===== src/rtl/instruction_sequencer.sv =====
// Multi-cycle fetch/decode/execute control FSM: fetches instruction words over a
// req/ack handshake and opens the decoder's strobes only on execute and write-back cycles.
module instruction_sequencer #(
    parameter int MEM_LAT       = 2,
    parameter int FETCH_TIMEOUT = 8
) (
    input  logic        clk,
    input  logic        rst,
    input  logic        start,
    input  logic        stop,
    input  logic [15:0] pc,
    output logic        rom_req,
    output logic [15:0] rom_addr,
    input  logic        rom_ack,
    input  logic [20:0] rom_data,
    output logic [20:0] ir,
    output logic [15:0] ir_addr,
    input  logic        dec_A_ce,
    input  logic        dec_REGS_ce,
    input  logic        dec_flags_ce,
    input  logic        dec_load_pc,
    input  logic        dec_load_linkreg,
    input  logic        dec_mem_we,
    output logic        A_ce,
    output logic        REGS_ce,
    output logic        flags_ce,
    output logic        load_pc,
    output logic        load_linkreg,
    output logic        mem_we,
    output logic        pc_inc,
    output logic        busy,
    output logic        halted,
    output logic        fault,
    output logic [15:0] instr_count,
    output logic [2:0]  dbg_state
);

    typedef enum logic [2:0] {
        S_IDLE    = 3'd0,
        S_FETCH   = 3'd1,
        S_DECODE  = 3'd2,
        S_EXEC    = 3'd3,
        S_MEMWAIT = 3'd4,
        S_WB      = 3'd5,
        S_HALT    = 3'd6
    } state_t;

    state_t      state_q, state_d;
    logic [20:0] ir_q, ir_d;
    logic [15:0] ir_addr_q, ir_addr_d;
    logic [15:0] cnt_q, cnt_d;
    logic        fault_q, fault_d;
    logic        stop_pend_q, stop_pend_d;
    logic [7:0]  to_cnt_q, to_cnt_d;
    logic [3:0]  wait_q, wait_d;
    logic        stop_now;

    always_ff @(posedge clk or posedge rst) begin
        if (rst) begin
            state_q     <= S_IDLE;
            ir_q        <= '0;
            ir_addr_q   <= '0;
            cnt_q       <= '0;
            fault_q     <= 1'b0;
            stop_pend_q <= 1'b0;
            to_cnt_q    <= '0;
            wait_q      <= '0;
        end else begin
            state_q     <= state_d;
            ir_q        <= ir_d;
            ir_addr_q   <= ir_addr_d;
            cnt_q       <= cnt_d;
            fault_q     <= fault_d;
            stop_pend_q <= stop_pend_d;
            to_cnt_q    <= to_cnt_d;
            wait_q      <= wait_d;
        end
    end

    // A stop arriving in the very cycle of the boundary counts as pending.
    assign stop_now = stop_pend_q | stop;

    always_comb begin
        state_d      = state_q;
        ir_d         = ir_q;
        ir_addr_d    = ir_addr_q;
        cnt_d        = cnt_q;
        fault_d      = fault_q;
        stop_pend_d  = stop_pend_q | stop;
        to_cnt_d     = '0;
        wait_d       = '0;
        rom_req      = 1'b0;
        rom_addr     = '0;
        A_ce         = 1'b0;
        REGS_ce      = 1'b0;
        flags_ce     = 1'b0;
        load_pc      = 1'b0;
        load_linkreg = 1'b0;
        mem_we       = 1'b0;
        pc_inc       = 1'b0;
        halted       = 1'b0;

        case (state_q)
            S_IDLE: begin
                stop_pend_d = 1'b0;
                if (start && !stop) state_d = S_FETCH;
            end
            S_FETCH: begin
                rom_req  = 1'b1;
                rom_addr = pc;
                if (rom_ack) begin
                    ir_d      = rom_data;
                    ir_addr_d = pc;
                    state_d   = S_DECODE;
                end else if (({1'b0, to_cnt_q} + 9'd1) == 9'(FETCH_TIMEOUT)) begin
                    fault_d = 1'b1;
                    state_d = S_HALT;
                end else begin
                    to_cnt_d = to_cnt_q + 8'd1;
                end
            end
            S_DECODE: state_d = S_EXEC;
            S_EXEC: begin
                A_ce         = dec_A_ce;
                flags_ce     = dec_flags_ce;
                load_pc      = dec_load_pc;
                load_linkreg = dec_load_linkreg;
                mem_we       = dec_mem_we;
                pc_inc       = ~dec_load_pc;
                cnt_d        = cnt_q + 16'd1;
                if (dec_REGS_ce) begin
                    state_d = (MEM_LAT == 0) ? S_WB : S_MEMWAIT;
                end else if (stop_now) begin
                    state_d     = S_HALT;
                    stop_pend_d = 1'b0;
                end else begin
                    state_d = S_FETCH;
                end
            end
            S_MEMWAIT: begin
                if (({1'b0, wait_q} + 5'd1) == 5'(MEM_LAT)) state_d = S_WB;
                else wait_d = wait_q + 4'd1;
            end
            S_WB: begin
                REGS_ce = 1'b1;
                if (stop_now) begin
                    state_d     = S_HALT;
                    stop_pend_d = 1'b0;
                end else begin
                    state_d = S_FETCH;
                end
            end
            S_HALT: begin
                halted      = 1'b1;
                stop_pend_d = 1'b0;
                if (start) begin
                    fault_d = 1'b0;
                    state_d = S_FETCH;
                end
            end
            default: state_d = S_IDLE;
        endcase
    end

    assign busy        = (state_q != S_IDLE) && (state_q != S_HALT);
    assign ir          = ir_q;
    assign ir_addr     = ir_addr_q;
    assign fault       = fault_q;
    assign instr_count = cnt_q;
    assign dbg_state   = state_q;

endmodule


===== config.mk =====
export PLATFORM = ihp-sg13g2
export DESIGN_NAME = instruction_sequencer
export DESIGN_NICKNAME = d
export VERILOG_FILES = /design/src/rtl/instruction_sequencer.sv
export SDC_FILE = /design/constraint.sdc
export NUM_CORES = 1
export LEC_CHECK = 0
export BUFFER_PORTS_ARGS = -buffer_cell sg13g2_buf_1
export CAP_MARGIN = 30
export CORE_ASPECT_RATIO = 1.5
export CORE_UTILIZATION = 45
export DETAILED_ROUTE_END_ITERATION = 8
export GPL_ROUTABILITY_DRIVEN = 0
export GPL_TIMING_DRIVEN = 0
export PLACE_DENSITY_LB_ADDON = 0.1
export SLEW_MARGIN = 20
export SYNTH_ARGS = -nofsm -noshare
export SYNTH_HDL_FRONTEND = slang
export SYNTH_SLANG_ARGS = --single-unit

===== constraint.sdc =====
create_clock -name clk -period 1.6 [get_ports clk]
set_input_delay 0.08 -clock clk [delete_from_list [all_inputs] [get_ports clk]]
set_output_delay 0.08 -clock clk [all_outputs]
set_load 0.02 [all_outputs]

==> results.md, run 1 <==
- Layout Skew: 0.00330 ns
- Fillers: 610
- CORE AREA: 12500 sq um
- Routed vias/inst: 5.39
- Per-cell routed wire length: 26.2 um
- # diodes: 0
- DRT antenna net count: 0
- Clk sinks: 70
- Synth cell count leaders: dfrbpq_1, mux2_1, and2_1
- Synth-to-Final Area Change: 40.3%
- DRC errors left: 0
- Critical path peak fanout: 8
- Slew HR: 0.891
- Largest net degree at the start of global routing: 17
- Leak Pwr: 337 nW
- Netlist Area Pre-Place: 5810 sq um
- Post-Syn Nets: 316
- CTS Buf Count: 17
- GRT Total Usage: 0.0830
- CTS max path bufs: 2
- CTS root buffer: buf_4
- First-pass GRT wire length: 19900 um
- Synth Warn #: 1
- Crit path arrival time: 1.42 ns
- Worst slew pin tran: 0.274 ns
- Synth area leaders: dfrbpq_1, mux2_1, and2_1, xnor2_1, buf_8
- Yosys top cell area share: 0.591
- Crit-path cells: buf_4 -> buf_2 -> nor2b_2 -> nor2b_2 -> buf_4 -> buf_2 -> buf_4 -> and2_1 -> buf_2
- # rows: 36
- Syn avg cell area: 21.7 sq um
- DP HPWL: 9670 um
- Vias in the first global route: 2802
- Synthesized instance count: 268
- Final setup fails: 0
- Die area: 22200 sq um
- CP Launch Type: flip-flop
- Max Cap Viol: 0
- Share of layout cells above drive strength 1: 0.0988
- # IOs: 131
- Clk pin slew, worst setup/hold paths: 0.03 ns
- Worst Path Required: 1.52 ns
- Post-DP Area: 6920 sq um
- Worst vdd ir: 0.0250 V
- CTS tree: done
- Fin crit share: 0.937
- Crit-path slowest cell: dfrbpq_1
- Final Hold Viols: 0
- Crit path capture type: output pin
- Register bit total from synthesis: 70
- Post-route setup TNS: 0 ns
- Number of H-tree levels: 4
- Post-route cell area: 8140 sq um
- Worst hold path type: in -> reg
- Cell Pwr Density: 835 nW/um^2
- Total Wirelength: 13000 um
- DR iter-0 viols: 174
- Status: complete, but fails checks
- Final net count: 536
- Max stage delay on crit path: 0.18 ns
- Via Count: 2673
- Count leader, synth: dfrbpq_1
- Clock latency on the worst-skew pair: 0.33 ns
- Seq/Total Area, Yosys: 0.591
- Crit path kind: reg -> out
- Failing checks: fanout limit
- GR Overflow Total: 0
- Max-fanout violation count: 1
- # port buffers: 130
- Die W: 128 um
- Post-synth top area cell: dfrbpq_1
- Drt first pass iters: 4
- Initial Util: 0.463
- Die Ht: 174 um
- Synth unique cells: 29
- Initial antenna violation count: 0
- Tap cells: 0
- Final Max Tran Viols: 0
- Primary FF master, synth: dfrbpq_1
- Fin crit period: 1.50 ns
- Peak Freq: 0.667 GHz
==> layer usage <==
layer / GRT usage / wire, um / vias to the layer above
Metal2: 0.230 / 7990 / 1221
Metal3: 0.112 / 4770 / 32
Metal5: 0 / 0 / -
Metal4: 0.00103 / 231 / 0
Metal1: - / - / 1420
==> worst max-delay path, delay by kind of cell, from the launching register on <==
kind / cells / cell delay [ns]
buf+inv: 6 / 0.63
flops: 1 / 0.18
simple gates: 3 / 0.28
==> where the power goes <==
part	switching [W]	internal, W
registers	0.000197	0.00319
clock network	0.000484	0.000771
logic	0.00115	0.00101
==> flip-flops by register name, summed over array words and instances, names as in the netlist <==
signal,count
ir,21
fault,1
stop_pend_q,1
dbg_state,3
wait_q,4
instr_count,16
to_cnt_q,8
ir_addr,16
==> cells in the final DEF (no fill, tap or decap) <==
master and n:
nand2b_1 6, a221oi_1 2, buf_2 15, xnor2_1 17, buf_8 22, nor3_1 4, a21oi_1 8, o21ai_1 5
nor4_1 1, or4_1 2, dlygate4sd3_1 40, nand2_1 11, nand3_1 9, buf_4 8, a22oi_1 1, nor2b_2 2
and2_1 30, buf_1 144, dfrbpq_1 70, inv_1 17, nand4_1 5, and4_1 3, nor2_1 16, nor4_2 2
nor2b_1 6, a21o_1 4, mux2_1 37, or2_1 1, nand3b_1 1, xor2_1 7
==> timing repair <==
item                                    CTS  global route
resized for setup                         9            15
endpoints found under the hold margin    40             0
hold buffers                             40             0
endpoints found under the setup margin   44            42
pin swaps                                 0             3
setup buffers                             1             6
==> path summary, 6_finish.rpt <==
path                                       from              end  slack, ns  cells after the start
worst min-delay path                       stop      stop_pend_q       0.11                      3
worst max-delay path               dbg_state[2]     rom_addr[11]       0.10                      9
worst min register to register  instr_count[15]  instr_count[15]       0.28                      1
max in group asynchronous                   rst  instr_count[14]       0.95                      5
min in group asynchronous                   rst            ir[9]       0.27                      4
worst max register to register     dbg_state[2]            ir[8]       0.11                     11
==> through the flow <==
stage          total power (W)  setup WS [ns]   util  hold WS (ns)  instances
3_3_place_gp           0.00538         -0.433  0.538         0.256        398
6_report               0.00680          0.100  0.649         0.106        496
2_1_floorplan          0.00474         0.0911      -         0.152        268
5_1_grt                0.00712       -0.00732  0.649         0.126        496
3_5_place_dp           0.00545         -0.440  0.552         0.259        422
4_1_cts                0.00680         0.0166  0.642         0.102        490
==> kinds of logic after synthesis <==
family                 Yosys count  synth area share
AO/OA/AOI/OAI                   20            0.0359
XOR/XNOR                        24            0.0600
buffers and inverters           18            0.0388
flip-flops                      70             0.591
multiplexers                    37             0.116
AND/OR/NAND/NOR                 99             0.159
==> area by class of cell <==
type | instances | area (sq um) | share of cell area
Inverter | 7 | 38.1 | 0.00468
Multi-Input combinational cell | 180 | 2150 | 0.264
Clock inverter | 10 | 54.4 | 0.00668
Buffer | 11 | 189 | 0.0232
Timing Repair Buffer | 201 | 1890 | 0.232
Sequential cell | 70 | 3430 | 0.421
Clock buffer | 17 | 392 | 0.0481
Note: power is estimated with default switching activity, not from simulation.
==> run 2: changes to the inputs <==
CELL_PAD_IN_SITES_DETAIL_PLACEMENT = 0   (was unset)
CELL_PAD_IN_SITES_GLOBAL_PLACEMENT = 2   (was unset)
CORE_UTILIZATION = 30   (was 45)
==> results.md, run 2 (same netlist as run 1, synthesis figures left out) <==
- Vias in the first global route: 2871 (+2.5%)
- CTS root buffer: buf_8
- Die area: 30500 sq um (+37%)
- Via Count: 2570 (-3.9%)
- Final setup fails: 0 (unchanged)
- DR iter-0 viols: 70 (-60%)
- Worst Path Required: 1.77 ns (+0.25 ns)
- Drt first pass iters: 4 (unchanged)
- DRC errors left: 0 (unchanged)
- Final setup margin: 0.0984 ns (-0.00180 ns)
- Worst hold path type: in -> reg
- Register area: 3430 sq um (unchanged)
- CTS Buf Count: 17 (unchanged)
- # rows: 44 (+22%)
- Dpl ws: -0.551 ns (-0.111 ns)
- Peak Freq: 0.666 GHz (-0.12%)
- Fin crit period: 1.50 ns (+0.00180 ns)
- Post-Route Utilization: 0.448 (-0.202)
- Initial antenna violation count: 0 (unchanged)
- Synth-to-Final Area Change: 45.3%
- # port buffers: 130 (unchanged)
- Clk sinks: 70 (unchanged)
- CTS tree: done
- Post-route cell area: 8440 sq um (+3.6%)
- Tap cells: 0 (unchanged)
- Die Ht: 205 um (+18%)
- Crit path arrival time: 1.67 ns (+0.25 ns)
- DRT antenna net count: 0 (unchanged)
- Crit-path cells: buf_4 -> buf_2 -> nor2b_2 -> nor2b_2 -> buf_8 -> and2_1 -> buf_8 -> buf_4 -> buf_8 -> buf_4 -> mux2_1
- Final Hold Viols: 0 (unchanged)
- RSZ-0062 raised after global routing: false
- Max-fanout violation count: 1 (unchanged)
- Clk pin slew, worst setup/hold paths: 0.03 ns (about the same)
- Final net count: 531 (-0.93%)
- CP Launch Type: flip-flop
- Crit-path slowest cell: mux2_1
- Max reg flops: 21 (unchanged)
- Largest net degree at the start of global routing: 17 (unchanged)
- First-pass GRT wire length: 20000 um (+0.33%)
- Layout Skew: 0.00255 ns (-0.000749 ns)
- Fin crit share: 0.938 (+0.00112)
- Failing checks: fanout limit
- Fillers: 1119 (+83%)
- Post-DP Area: 6920 sq um (unchanged)
- Crit path capture type: flip-flop
- # IOs: 131 (unchanged)
- Final Max Tran Viols: 0 (unchanged)
- Initial Util: 0.308 (-0.155)
- Critical path buffers and inverters: 7 (+1)
- Area of the multi-input gates: 2150 sq um (unchanged)
- GR Overflow Total: 0 (unchanged)
- # diodes: 0 (unchanged)
- Slew HR: 0.889 (-0.00163)
- GRT Total Usage: 0.0599 (-0.0231)
- Share of layout cells above drive strength 1: 0.0855 (-0.0133)
- CP delay by family, top: buffers and inverters
- DP HPWL: 10100 um (+4.4%)
- Total Wirelength: 13100 um (+0.91%)
- Status: complete, but fails checks
- Number of H-tree levels: 4 (unchanged)
- Most frequent cells in the layout: buf_1, dfrbpq_1, dlygate4sd3_1
- Crit path kind: reg -> reg
- Max stage delay on crit path: 0.18 ns (about the same)
- Critical path peak fanout: 8 (unchanged)
- CTS max path bufs: 2 (unchanged)
- Commonest non-fill, non-tap cell in the layout: buf_1
- Die W: 149 um (+16%)
- Per-cell routed wire length: 26.7 um (+1.9%)
- Max Cap Viol: 0 (unchanged)
- Cell Pwr Density: 908 nW/um^2 (+8.8%)
- Worst vdd ir: 0.00991 V (-60%)
- Worst slew pin tran: 0.278 ns (+0.00408 ns)
- Routed vias/inst: 5.23 (-2.9%)
- Clock latency on the worst-skew pair: 0.29 ns (-0.04 ns)
- CORE AREA: 18800 sq um (+50%)
- Leak Pwr: 713 nW (+110%)
[run 2: cell count changes in the layout (fill, tap and decap cells not counted), sizes merged]
cell         before  now
buf             189  186
dlygate4sd3      40   38
[run 2: path summary, 6_finish.rpt]
check | start | endpoint | slack, ns | depth (start not counted)
worst max-delay path | dbg_state[2] | ir[10] | 0.1 | 11
worst min-delay path | dec_REGS_ce | stop_pend_q | 0.03 | 3
worst max register to register | dbg_state[2] | ir[10] | 0.1 | 11
worst min register to register | instr_count[15] | instr_count[15] | 0.28 | 1
max in group asynchronous | rst | instr_count[5] | 0.86 | 5
min in group asynchronous | rst | stop_pend_q | 0.18 | 3
[run 2: metal layers]
| metal | GRT usage | routed length, um | up-vias |
|---|---|---|---|
| Metal1 | - | - | 1415 |
| Metal2 | 0.145 | 6750 | 1142 |
| Metal3 | 0.0991 | 6260 | 13 |
| Metal4 | 0 | 98 | 0 |
| Metal5 | 0 | 0 | - |
[run 2: tightest hold or removal path: cells and delay by family]
| family | cells | cell delay [ns] |
|---|---|---|
| compound gates | 1 | 0.10 |
| buf+inv | 1 | 0.08 |
| simple gates | 1 | 0.03 |
[run 2: area by class of cell]
type	count	area share
buffer	11	0.0222
inverter	7	0.00452
timing repair buffer	196	0.217
sequential	70	0.406
clock buffer	17	0.0888
clock inverter	10	0.00645
multi-input combinational	180	0.255
[run 2: repair_timing]
action	CTS	global route
pin swaps	0	2
hold buffers	38	0
resized for setup	10	8
endpoints found under the hold margin	38	0
setup endpoints to repair	45	42
setup buffers	3	1
[run 2: power by group]
group | switching (W) | internal, W | total (W)
logic | 0.00114 | 0.00100 | 0.00214
registers | 0.000196 | 0.00319 | 0.00339
clock network | 0.000614 | 0.00151 | 0.00213
total | 0.00195 | 0.00571 | 0.00766
[run 2: per-stage QoR]
step | total power [W] | hold slack (ns) | TNS (ns) | instances
after global placement | 0.00541 | 0.270 | -33.03 | 398
final | 0.00766 | 0.0340 | 0 | 491
after global routing | 0.00802 | 0.0261 | 0 | 491
after floorplan | 0.00474 | 0.152 | 0 | 268
after CTS | 0.00773 | 0.0194 | 0 | 490
after detailed placement | 0.00546 | 0.270 | -15.14 | 422
==> run 3: changes to the inputs <==
PLACE_DENSITY = 0.73   (was unset)
PLACE_DENSITY_LB_ADDON = unset   (was 0.1)
SETUP_SLACK_MARGIN = 0.5   (was unset)
==> results.md, run 3 (same netlist as run 1, synthesis figures left out) <==
- Status: complete, but fails checks
- Failing checks: fanout limit
- Routed vias/inst: 5.21 (-0.43%)
- GRT Total Usage: 0.0638 (+0.00390)
- # rows: 44 (unchanged)
- Clk pin slew, worst setup/hold paths: 0.03 ns (about the same)
- # diodes: 0 (unchanged)
- Critical path peak fanout: 8 (unchanged)
- First-pass GRT wire length: 21400 um (+7.1%)
- Cell Pwr Density: 896 nW/um^2 (-1.3%)
- Synth-to-Final Area Change: 64.4%
- Post-Route Utilization: 0.507 (+0.0587)
- Vias in the first global route: 2943 (+2.5%)
- Leak Pwr: 681 nW (-4.5%)
- Final Max Tran Viols: 0 (unchanged)
- Crit path capture type: output pin
- RSZ-0062 raised after global routing: true
- Worst slew pin tran: 0.262 ns (-0.0162 ns)
- Detail Route Metal3 WL: 5480 um (-13%)
- # IOs: 131 (unchanged)
- Worst vdd ir: 0.00813 V (-18%)
- Crit path kind: reg -> out
- Metal2 wire length: 8380 um (+24%)
- Peak Freq: 0.726 GHz (+9.1%)
- Commonest non-fill, non-tap cell in the layout: buf_1
- Max reg flops: 21 (unchanged)
- CORE AREA: 18800 sq um (unchanged)
- Pwr Total: 0.00855 W (+12%)
- Fin crit share: 0.860 (-0.0781)
- Via Count: 2705 (+5.3%)
- DRC errors left: 0 (unchanged)
- Final setup margin: 0.223 ns (+0.125 ns)
- Worst hold path type: in -> reg
- Setup crit start: dbg_state[2]
- Die W: 149 um (unchanged)
- Initial antenna violation count: 0 (unchanged)
- Worst Path Required: 1.52 ns (-0.25 ns)
- CP Launch Type: flip-flop
- Hold WS: 0.0494 ns (+0.0154 ns)
- Largest net degree at the start of global routing: 17 (unchanged)
- Crit-path slowest cell: dfrbpq_2
- Tap cells: 0 (unchanged)
- Initial Util: 0.308 (unchanged)
- Final net count: 554 (+4.3%)
- Clk sinks: 70 (unchanged)
- Number of H-tree levels: 4 (unchanged)
- Layout Skew: 0.00581 ns (+0.00327 ns)
- FF-to-FF Start: dbg_state[2]
- Total Wirelength: 14000 um (+6.7%)
- Die area: 30500 sq um (unchanged)
- Clock latency on the worst-skew pair: 0.29 ns (about the same)
- Hold wc startpoint: dec_REGS_ce
- Share of layout cells above drive strength 1: 0.183 (+0.0975)
- Slew HR: 0.896 (+0.00647)
- Dpl ws: -0.256 ns (+0.295 ns)
- CTS tree: done
- Max Cap Viol: 0 (unchanged)
- DP HPWL: 10200 um (+1.3%)
- DR iter-0 viols: 105 (+50%)
- Per-cell routed wire length: 27.0 um (+0.98%)
- DRT antenna net count: 0 (unchanged)
- Metal4 WL: 137 um (+40%)
- Most frequent cells in the layout: buf_1, dfrbpq_1, dlygate4sd3_1
- Inst Count DP: 422 (unchanged)
- Crit path arrival time: 1.30 ns (-0.37 ns)
- Max-fanout violation count: 1 (unchanged)
- Crit-path cells: buf_8 -> buf_16 -> nor2b_2 -> nor2b_2 -> buf_8 -> buf_16 -> buf_16 -> and2_1 -> buf_8
- CTS root buffer: buf_8
- Fillers: 1035 (-7.5%)
- Max stage delay on crit path: 0.19 ns (about the same)
- CTS max path bufs: 2 (unchanged)
- Final Hold Viols: 0 (unchanged)
- CTS Buf Count: 17 (unchanged)
- # port buffers: 130 (unchanged)
- Final setup fails: 0 (unchanged)
- GR Overflow Total: 0 (unchanged)
- Post-route insts no fill: 519 (+5.7%)
- Die Ht: 205 um (unchanged)
- Fin crit period: 1.38 ns (-0.125 ns)
- Drt first pass iters: 4 (unchanged)
run 3: cell count changes in the layout (fill, tap and decap cells not counted), moves of 4 or more:
| cell | before | now |
|---|---|---|
| buf_16 | 16 | 29 |
| and2_2 | 0 | 4 |
| buf_8 | 8 | 31 |
| buf_1 | 148 | 137 |
| and2_1 | 30 | 26 |
| buf_2 | 9 | 14 |
run 3: path summary, 6_finish.rpt:
path                                         to  slack, ns  cells past startpoint
worst max-delay path               rom_addr[12]       0.22                      9
worst min-delay path                stop_pend_q       0.05                      3
min in group asynchronous           to_cnt_q[5]       0.12                      3
worst max register to register      ir_addr[14]       0.33                     10
worst min register to register  instr_count[15]       0.27                      1
max in group asynchronous                ir[14]       0.70                      6
run 3: routing by layer:
layer | global-route usage | part of all wire
Metal5 | 0 | 0
Metal4 | 0 | 0.0098
Metal3 | 0.0916 | 0.39
Metal2 | 0.172 | 0.60
run 3: stage by stage:
stage          instance area (sq um)  setup TNS [ns]
5_1_grt                         9540               0
3_3_place_gp                    6770               0
6_report                        9540               0
3_5_place_dp                    6940           -5.75
2_1_floorplan                   5820               0
4_1_cts                         9200               0
run 3: repair_timing:
item                                    in CTS  in global routing
endpoints found under the hold margin       36                  2
resized for setup                           88                 30
endpoints found under the setup margin      77                 87
hold buffers                                36                  2
pin swaps                                   18                 10
setup buffers                               18                  9
run 3: critical path: cells and delay by family, from the launching register on:
kind,cells,cell delay (ns)
flip-flops,1,0.19
buffers and inverters,6,0.47
AND/OR/NAND/NOR,3,0.35
run 3: cell type report:
class                      count  area (sq um)  share of cell area
inverter                       7          39.9             0.00418
clock inverter                10          54.4             0.00570
buffer                        11           301              0.0316
clock buffer                  22           786              0.0823
timing repair buffer         219          2750               0.288
sequential                    70          3430               0.360
multi-input combinational    180          2180               0.229
run 3: power breakdown:
part           internal, W  total (W)  switching, W
sequential         0.00320    0.00340      0.000201
combinational      0.00167    0.00297       0.00130
clock              0.00155    0.00218      0.000627
